## src/rtl/change_dispenser_pkg.sv

```systemverilog
// Shared types for the change dispenser: coin encodings, coin values, FSM states.
package vm_pkg;

  localparam int AMT_W = 8;

  localparam int V_LO  = 1;
  localparam int V_MID = 2;
  localparam int V_HI  = 5;

  typedef enum logic [1:0] {
    COIN_NONE = 2'b00,
    COIN_LO   = 2'b01,
    COIN_MID  = 2'b10,
    COIN_HI   = 2'b11
  } coin_t;

  typedef enum logic [2:0] {
    S_IDLE,
    S_VEND,
    S_PAY,
    S_GAP,
    S_DONE
  } state_t;

endpackage

```

## src/rtl/change_dispenser_if.sv

```systemverilog
// Command and coin-hopper signals between the control unit/hopper and the dispenser.
interface change_dispenser_if #(parameter int AMT_W = vm_pkg::AMT_W);

  logic             ldSelect;
  logic             refund;
  logic [AMT_W-1:0] payment;
  logic [AMT_W-1:0] price;
  logic [2:0]       hop_empty;
  logic             coin_ack;
  logic             coin_req;
  logic [1:0]       coin_type;
  logic             item_release;
  logic             busy;
  logic             done;
  logic             short;
  logic [AMT_W-1:0] owed;
  logic             err;

  modport slave (
    input  ldSelect, refund, payment, price, hop_empty, coin_ack,
    output coin_req, coin_type, item_release, busy, done, short, owed, err
  );

  modport master (
    output ldSelect, refund, payment, price, hop_empty, coin_ack,
    input  coin_req, coin_type, item_release, busy, done, short, owed, err
  );

endinterface

```

## src/rtl/change_dispenser_coin_pick.sv

```systemverilog
// Greedy coin selector: largest non-empty coin whose value fits in the remainder.
module coin_pick
  import vm_pkg::*;
#(
  parameter int AMT_W = vm_pkg::AMT_W,
  parameter int V_LO  = vm_pkg::V_LO,
  parameter int V_MID = vm_pkg::V_MID,
  parameter int V_HI  = vm_pkg::V_HI
) (
  input  logic [AMT_W-1:0] remain,
  input  logic [2:0]       hop_empty,
  output coin_t            coin_type,
  output logic [AMT_W-1:0] value,
  output logic             none
);

  logic [AMT_W-1:0] vals [3];
  logic [2:0]       ok;

  assign vals[0] = AMT_W'(V_LO);
  assign vals[1] = AMT_W'(V_MID);
  assign vals[2] = AMT_W'(V_HI);

  for (genvar gi = 0; gi < 3; gi++) begin : g_ok
    assign ok[gi] = !hop_empty[gi] && (remain >= vals[gi]);
  end

  always_comb begin
    coin_type = COIN_NONE;
    value     = '0;
    none      = 1'b1;
    if (ok[2]) begin
      coin_type = COIN_HI;
      value     = vals[2];
      none      = 1'b0;
    end else if (ok[1]) begin
      coin_type = COIN_MID;
      value     = vals[1];
      none      = 1'b0;
    end else if (ok[0]) begin
      coin_type = COIN_LO;
      value     = vals[0];
      none      = 1'b0;
    end
  end

endmodule

```

## src/rtl/change_dispenser.sv

```systemverilog
// Vend/refund sequencer: releases the item, then pays change one coin per req/ack.
module change_dispenser
  import vm_pkg::*;
#(
  parameter int AMT_W = vm_pkg::AMT_W,
  parameter int V_LO  = vm_pkg::V_LO,
  parameter int V_MID = vm_pkg::V_MID,
  parameter int V_HI  = vm_pkg::V_HI
) (
  input  logic            clk,
  input  logic            rst,
  change_dispenser_if.slave bus
);

  state_t           state_reg, state_next;
  logic [AMT_W-1:0] remain_reg, remain_next;
  logic             held_reg, held_next;
  coin_t            hold_type_reg, hold_type_next;
  logic [AMT_W-1:0] hold_val_reg, hold_val_next;
  logic             short_reg, short_next;
  logic [AMT_W-1:0] owed_reg, owed_next;
  logic             err_reg, err_next;

  coin_t            pick_type;
  logic [AMT_W-1:0] pick_val;
  logic             pick_none;
  logic             req_comb;
  coin_t            type_comb;
  logic             strobe, accept, underpay;

  coin_pick #(
    .AMT_W (AMT_W),
    .V_LO  (V_LO),
    .V_MID (V_MID),
    .V_HI  (V_HI)
  ) u_pick (
    .remain    (remain_reg),
    .hop_empty (bus.hop_empty),
    .coin_type (pick_type),
    .value     (pick_val),
    .none      (pick_none)
  );

  assign strobe   = bus.ldSelect || bus.refund;
  assign accept   = (state_reg == S_IDLE) && strobe;
  assign underpay = bus.ldSelect && !bus.refund && (bus.payment < bus.price);

  always_comb begin
    state_next     = state_reg;
    remain_next    = remain_reg;
    held_next      = held_reg;
    hold_type_next = hold_type_reg;
    hold_val_next  = hold_val_reg;
    short_next     = short_reg;
    owed_next      = owed_reg;
    req_comb       = 1'b0;
    type_comb      = COIN_NONE;
    err_next       = (accept && underpay) || ((state_reg != S_IDLE) && strobe);

    case (state_reg)
      S_IDLE: begin
        if (accept) begin
          short_next = 1'b0;
          owed_next  = '0;
          if (bus.refund || underpay) begin
            remain_next = bus.payment;
            state_next  = S_PAY;
          end else begin
            remain_next = bus.payment - bus.price;
            state_next  = S_VEND;
          end
        end
      end
      S_VEND: state_next = (remain_reg == '0) ? S_DONE : S_PAY;
      S_PAY: begin
        // The coin chosen on the first PAY cycle is latched so req/type stay stable until ack.
        if (held_reg) begin
          req_comb  = 1'b1;
          type_comb = hold_type_reg;
          if (bus.coin_ack) begin
            remain_next = remain_reg - hold_val_reg;
            held_next   = 1'b0;
            state_next  = S_GAP;
          end
        end else if (remain_reg == '0) begin
          state_next = S_DONE;
        end else if (pick_none) begin
          short_next = 1'b1;
          owed_next  = remain_reg;
          state_next = S_DONE;
        end else begin
          req_comb  = 1'b1;
          type_comb = pick_type;
          if (bus.coin_ack) begin
            remain_next = remain_reg - pick_val;
            state_next  = S_GAP;
          end else begin
            held_next      = 1'b1;
            hold_type_next = pick_type;
            hold_val_next  = pick_val;
          end
        end
      end
      S_GAP:   state_next = S_PAY;
      S_DONE:  state_next = S_IDLE;
      default: state_next = S_IDLE;
    endcase
  end

  always_ff @(posedge clk) begin
    if (!rst) begin
      state_reg     <= S_IDLE;
      remain_reg    <= '0;
      held_reg      <= 1'b0;
      hold_type_reg <= COIN_NONE;
      hold_val_reg  <= '0;
      short_reg     <= 1'b0;
      owed_reg      <= '0;
      err_reg       <= 1'b0;
    end else begin
      state_reg     <= state_next;
      remain_reg    <= remain_next;
      held_reg      <= held_next;
      hold_type_reg <= hold_type_next;
      hold_val_reg  <= hold_val_next;
      short_reg     <= short_next;
      owed_reg      <= owed_next;
      err_reg       <= err_next;
    end
  end

  assign bus.coin_req     = req_comb;
  assign bus.coin_type    = type_comb;
  assign bus.item_release = (state_reg == S_VEND);
  assign bus.busy         = (state_reg != S_IDLE);
  assign bus.done         = (state_reg == S_DONE);
  assign bus.short        = short_reg;
  assign bus.owed         = owed_reg;
  assign bus.err          = err_reg;

endmodule

```

## src/flat_wrapper.sv

```systemverilog
// flat-port wrapper written by rule: the top's interface ports become plain ports
module change_dispenser_flat import vm_pkg::*;
#(
  parameter int AMT_W = vm_pkg::AMT_W,
  parameter int V_LO  = vm_pkg::V_LO,
  parameter int V_MID = vm_pkg::V_MID,
  parameter int V_HI  = vm_pkg::V_HI
)
  (clk, rst, bus_ldSelect, bus_refund, bus_payment, bus_price, bus_hop_empty, bus_coin_ack, bus_coin_req, bus_coin_type, bus_item_release, bus_busy, bus_done, bus_short, bus_owed, bus_err);
  change_dispenser_if #(.AMT_W(AMT_W)) bus_i ();
  input  logic clk;
  input  logic rst;
  input wire logic [$bits(bus_i.ldSelect)-1:0] bus_ldSelect;
  input wire logic [$bits(bus_i.refund)-1:0] bus_refund;
  input wire logic [$bits(bus_i.payment)-1:0] bus_payment;
  input wire logic [$bits(bus_i.price)-1:0] bus_price;
  input wire logic [$bits(bus_i.hop_empty)-1:0] bus_hop_empty;
  input wire logic [$bits(bus_i.coin_ack)-1:0] bus_coin_ack;
  output wire logic [$bits(bus_i.coin_req)-1:0] bus_coin_req;
  output wire logic [$bits(bus_i.coin_type)-1:0] bus_coin_type;
  output wire logic [$bits(bus_i.item_release)-1:0] bus_item_release;
  output wire logic [$bits(bus_i.busy)-1:0] bus_busy;
  output wire logic [$bits(bus_i.done)-1:0] bus_done;
  output wire logic [$bits(bus_i.short)-1:0] bus_short;
  output wire logic [$bits(bus_i.owed)-1:0] bus_owed;
  output wire logic [$bits(bus_i.err)-1:0] bus_err;
  assign bus_i.ldSelect = bus_ldSelect;
  assign bus_i.refund = bus_refund;
  assign bus_i.payment = bus_payment;
  assign bus_i.price = bus_price;
  assign bus_i.hop_empty = bus_hop_empty;
  assign bus_i.coin_ack = bus_coin_ack;
  assign bus_coin_req = bus_i.coin_req;
  assign bus_coin_type = bus_i.coin_type;
  assign bus_item_release = bus_i.item_release;
  assign bus_busy = bus_i.busy;
  assign bus_done = bus_i.done;
  assign bus_short = bus_i.short;
  assign bus_owed = bus_i.owed;
  assign bus_err = bus_i.err;
  change_dispenser #(.AMT_W(AMT_W), .V_LO(V_LO), .V_MID(V_MID), .V_HI(V_HI)) u_core (.clk(clk), .rst(rst), .bus(bus_i));
endmodule
```

## config.mk

```make
export PLATFORM = asap7
export DESIGN_NAME = change_dispenser_flat
export DESIGN_NICKNAME = d
export VERILOG_FILES = /design/src/rtl/change_dispenser_pkg.sv /design/src/rtl/change_dispenser_if.sv /design/src/rtl/change_dispenser_coin_pick.sv /design/src/rtl/change_dispenser.sv /design/src/flat_wrapper.sv
export SDC_FILE = /design/constraint.sdc
export NUM_CORES = 1
export LEC_CHECK = 0
export BUFFER_PORTS_ARGS = -buffer_cell BUFx3_ASAP7_75t_R
export CAP_MARGIN = 20
export CORE_UTILIZATION = 35
export CORNER = WC
export CTS_CLUSTER_DIAMETER = 30
export DETAILED_ROUTE_END_ITERATION = 12
export SLEW_MARGIN = 20
export SYNTH_ARGS = -nofsm -noshare
export SYNTH_HDL_FRONTEND = slang
export SYNTH_SLANG_ARGS = --single-unit
```

## constraint.sdc

```tcl
# times in ps, capacitances in fF
create_clock -name clk -period 665 [get_ports clk]
set_clock_uncertainty 5 [all_clocks]
set_input_delay 66.5 -clock clk [delete_from_list [all_inputs] [get_ports clk]]
set_output_delay 66.5 -clock clk [all_outputs]
set_load 5 [all_outputs]
```

==> flow_summary.toml, run 1 <==
[drt]
drtPass1Iterations = 4
m2_length_um = 291
via_count = 2606
wl_m4_um = 73
ant_nets = 0
drcViolationCount = 0
wl_m3_um = 313
routed_wl_um = 690
avgRoutedWirePerCell_um = 1.83
drtIter0Drc = 75
vias_per_cell = 6.89

[critical_path]
endpoint_kind = "flip-flop"
cp.arrival_ps = 694
cp.required_ps = 736
start_kind = "flip-flop"
crit_fanout = 12
worstSetupPathType = "reg2reg"
crit_family = "simple AND/OR/NAND/NOR gates"
cp_cell_sequence = "AND5x2, AOI211x1, OR3x1, FAx1, XNOR2x2, OR3x1, OA211x2, OA211x2"
path_buf_inv = 0
slowest_stage = "DFFHQNx1"
slowest_delay_ps = 118

[cells_and_area]
fill_cells = 475
synthToLayoutAreaGrowth_pct = 14.8
final_common_cell = "BUFx3"
layout_common_cells = "BUFx3, INVx1, DFFHQNx1"
final_util_pct = 41.4
finalNonFillerCells = 378
drive_gt1_share_pct = 43.2
final_nets = 339
antenna_cells = 0

[synth]
yosys.cell_types.count = 39
syn_area_um2 = 33.0
syn_inst = 273
yosys.area.top_type = "DFFHQNx1"
yosysTopAreaCellShare_pct = 23.0
syn_avg_cell_area_um2 = 0.121
synth_nets = 302
ys.flop_type = "DFFHQNx1"
ys_warn_count = 1
netlist_top_cells_area = "DFFHQNx1, OA211x2, INVx1"
ys_seq_area_share_pct = 23.0
synth-async-reset-ratio_pct = 0
ys_seq_elements = 26

[clocking]
cts.sinks = 26
cts-htree-levels = 1
clock_path_buffers = 2
tritoncts = "built"
cts_root_buf = "BUFx2"
cts_resized = 0
cts_setup_buffers = 0
cts_buffers = 3
clkTransAtPathRegs_ps = 68
hold_buffers = 0
clock_latency_ps = 75

[sta]
slew_headroom_pct = 42.1
finalSetupViolCount = 0
slew_viol_final = 0
final_hold_viol_count = 0
worstMarginPinSlew_ps = 185
rsz0062_at_grt = "no"
setup_ws_ps = 42.5
min_period_ps = 622
fin_setup_tns_ps = 0
max_freq_mhz = 1610
fin_crit_sh_pct = 93.6

[die]
die_area_um2 = 137
rows = 35
die_width_um = 11.7
initial_core_util_pct = 36.1
pin_count = 40
die_y_um = 11.7
core_area_um2 = 91.3

[placement]
hpwl_um = 548
gp_congestion = 0.583
port_buffers = 39
dp_cells = 375
pre_cts_slack_ps = -41.2

[pwr]
leakagePower_uw = 0.453
power.density_nw_per_um2 = 6710
ir_drop_mv = 1.47

[grt]
grt_pass1_wl_um = 1120
grt_pass1_vias = 2404
grt-ovfl-total = 0
gr-usage-all-layers_pct = 6.22
grt_max_degree = 18

[worst_hold_path]
holdCritPathClass = "in2reg"

[status]
outcome = "finished clean"

[job]
cap_violations = 0
==> per-stage QoR <==
step / total power, uW / hold slack [ps] / instance area [um2]
after floorplan: 227 / 88.5 / 33.2
after global placement: 239 / 91.4 / 37.6
after detailed placement: 239 / 90.9 / 37.6
after CTS: 253 / 25.6 / 37.8
after global routing: 263 / 22.2 / 37.8
final: 254 / 28.3 / 37.8
==> synthesized netlist by cell type, drive strengths merged (4+ instances only) <==
master / instances
INV: 37
AND3: 11
OA21: 12
BUF: 19
AND4: 4
AOI211: 5
FA: 5
AO221: 5
MAJ: 5
OR3: 15
XNOR2: 7
AND2: 16
NOR2: 10
NAND2: 13
OA211: 24
DFFHQN: 26
OR2: 7
AOI21: 13
AO32: 5
AO21: 11
OAI22: 4
OR4: 4
==> worst paths after layout <==
check | startpoint | endpoint | slack [ps] | cells past startpoint
setup / recovery | u_core.remain_reg[4]$_SDFFE_PN0P_ | u_core.remain_reg[2]$_SDFFE_PN0P_ | 43 | 8
hold / removal | rst | u_core.bus.short$_SDFFE_PN0P_ | 28 | 2
setup reg to reg | u_core.remain_reg[4]$_SDFFE_PN0P_ | u_core.remain_reg[2]$_SDFFE_PN0P_ | 43 | 8
hold reg to reg | u_core.bus.owed[2]$_SDFFE_PN0P_ | u_core.bus.owed[2]$_SDFFE_PN0P_ | 90 | 2
==> area by class of cell <==
type                            count  area (um2)  share of cell area [%]
Tap cell                           70        2.04                    5.39
Timing Repair Buffer               51        4.29                    11.3
Multi-Input combinational cell    191        22.0                    58.0
Inverter                           37        1.76                    4.66
Sequential cell                    26        7.58                    20.0
Clock buffer                        3       0.219                   0.578
==> routing by layer <==
layer  GRT usage (%)  share of wire [%]  vias up
M7                 0                  0        -
M1                 -                  -     1029
M5              1.13                1.6        0
M2              15.2                 42     1398
M4              2.09                 11       13
M6                 0                  0        0
M3              11.8                 45      166
==> kinds of logic after synthesis <==
kind of cell    after synthesis  share of synthesized area, %
fa+ha+maj                    10                          5.09
compound gates               87                          32.5
buf+inv                      56                          10.6
xor+xnor                      8                          3.89
simple gates                 86                          24.9
flops                        26                          23.0
==> power by group <==
part | switching [uW] | internal (uW)
clock | 10.5 | 3.68
sequential | 9.14 | 51.2
combinational | 98.6 | 80.2
total | 118 | 135
==> worst reg2reg max path, stage delays in order (launching register included) <==
cell      delay, ps
DFFHQNx1        118
AND5x2          103
AOI211x1         60
OR3x1            65
FAx1             54
XNOR2x2          71
OR3x1            45
OA211x2          53
OA211x2          49
Power figures use the tool's default switching activity.
==> run 2: changes to the inputs <==
--- a/config.mk
+++ b/config.mk
@@ -11,3 +11,3 @@
 export CORNER = WC
-export CTS_CLUSTER_DIAMETER = 30
+export CTS_CLUSTER_DIAMETER = 15
 export DETAILED_ROUTE_END_ITERATION = 12
==> constraint.sdc (replaced) <==
# times in ps, capacitances in fF
create_clock -name clk -period 665 [get_ports clk]
set_clock_uncertainty 5 [all_clocks]
set_input_delay 33.25 -clock clk [delete_from_list [all_inputs] [get_ports clk]]
set_output_delay 33.25 -clock clk [all_outputs]
set_load 5 [all_outputs]
==> flow_summary.toml, run 2 (synthesis results as in run 1) <==
[sta]
rsz0062_at_grt = "no"
max_freq_mhz = 1650
slew_headroom_pct = 43.1
final_hold_viol_count = 0
min_period_ps = 605
fin_setup_tns_ps = 0
fin_crit_sh_pct = 90.9
slew_viol_final = 0
finalSetupViolCount = 0
worstMarginPinSlew_ps = 182

[clocking]
cts_setup_buffers = 0
cts_buffers = 3
clock_latency_ps = 77
clkTransAtPathRegs_ps = 72
cts-htree-levels = 1
clock_path_buffers = 2
cts_root_buf = "BUFx2"
tritoncts = "built"
cts.sinks = 26

[critical_path]
cp.required_ps = 744
crit_fanout = 12
slowest_stage = "DFFHQNx1"
crit_family = "simple AND/OR/NAND/NOR gates"
start_kind = "flip-flop"
slowest_delay_ps = 116
cp.arrival_ps = 684
worstSetupPathType = "reg2reg"
cp_cell_sequence = "AND5x2, AOI211x1, OR3x1, FAx1, XNOR2x2, OR3x1, OA211x2, OA211x2"
endpoint_kind = "flip-flop"
path_buf_inv = 0

[drt]
drcViolationCount = 0
drtPass1Iterations = 4
avgRoutedWirePerCell_um = 1.80
routed_wl_um = 679
via_count = 2569
ant_nets = 0
vias_per_cell = 6.81
drtIter0Drc = 39

[pwr]
power.density_nw_per_um2 = 6800
ir_drop_mv = 1.54
leakagePower_uw = 0.448

[die]
core_area_um2 = 91.3
die_y_um = 11.7
rows = 35
die_area_um2 = 137
initial_core_util_pct = 36.1
pin_count = 40
die_width_um = 11.7

[grt]
grt_pass1_wl_um = 1090
grt-ovfl-total = 0
grt_pass1_vias = 2329
grt_max_degree = 18
gr-usage-all-layers_pct = 6.06

[cells_and_area]
synthToLayoutAreaGrowth_pct = 14.1
final_util_pct = 41.2
layout_common_cells = "BUFx3, INVx1, DFFHQNx1"
final_nets = 337
drive_gt1_share_pct = 42.7
antenna_cells = 0
final_common_cell = "BUFx3"
final_area_um2 = 37.6

[placement]
gp_congestion = 0.578
hpwl_um = 546
port_buffers = 39
placed_area_um2 = 37.1

[worst_hold_path]
holdCritPathClass = "in2reg"

[status]
outcome = "finished clean"

[job]
cap_violations = 0
## run 2: changes by cell type in the layout (fill, tap and decap cells not counted), sizes merged
cell  before  now
BUF       54   53
## run 2: worst paths after layout
path | slack (ps) | cells after the start | start | to
setup / recovery | 60 | 8 | u_core.remain_reg[4]$_SDFFE_PN0P_ | u_core.remain_reg[2]$_SDFFE_PN0P_
hold / removal | 8 | 3 | bus_coin_ack | u_core.state_reg[0]$_SDFFE_PN0P_
setup reg to reg | 60 | 8 | u_core.remain_reg[4]$_SDFFE_PN0P_ | u_core.remain_reg[2]$_SDFFE_PN0P_
hold reg to reg | 90 | 2 | u_core.bus.owed[2]$_SDFFE_PN0P_ | u_core.bus.owed[2]$_SDFFE_PN0P_
## run 2: tightest hold or removal path, cell delays in order
cell and delay [ps]:
BUFx3 22, OA21x2 35, OA21x2 34
## run 2: metrics by stage
| step | instances | hold WS (ps) | worst slack [ps] | total power (uW) |
|---|---|---|---|---|
| floorplan | 273 | 79.0 | 23.3 | 226 |
| global placement | 370 | 88.0 | 10.9 | 238 |
| detailed placement | 370 | 87.7 | 3.86 | 239 |
| CTS | 377 | 7.63 | 60.9 | 255 |
| global route | 377 | 4.98 | 47.5 | 265 |
| finish | 377 | 7.77 | 60.3 | 256 |
## run 2: power by group
| part | switching (uW) | leakage (uW) | total [uW] | internal [uW] |
|---|---|---|---|---|
| clock | 11.3 | 0.00471 | 17.1 | 5.79 |
| sequential | 9.22 | 0.0684 | 60.5 | 51.2 |
| combinational | 98.0 | 0.375 | 178 | 79.8 |
## run 2: repair_timing
action | CTS | global route
hold buffers | 3 | 0
resized for setup | 0 | 0
hold endpoints to repair | 8 | 0
## run 2: final cells by class
cell class | count | area, um2
clock buffer | 4 | 0.335
fill | 447 | 53.7
inverter | 37 | 1.62
multi-input combinational | 191 | 21.9
sequential | 26 | 7.58
tap | 70 | 2.04
timing repair buffer | 49 | 4.14
## run 2: routing by layer
| layer | vias up | track usage (%) | wire, um |
|---|---|---|---|
| M1 | 1026 | - | - |
| M6 | 0 | 0 | 0 |
| M7 | - | 0 | 0 |
| M3 | 155 | 11.6 | 317 |
| M5 | 0 | 1.40 | 14 |
| M4 | 15 | 1.65 | 75 |
| M2 | 1373 | 14.9 | 271 |
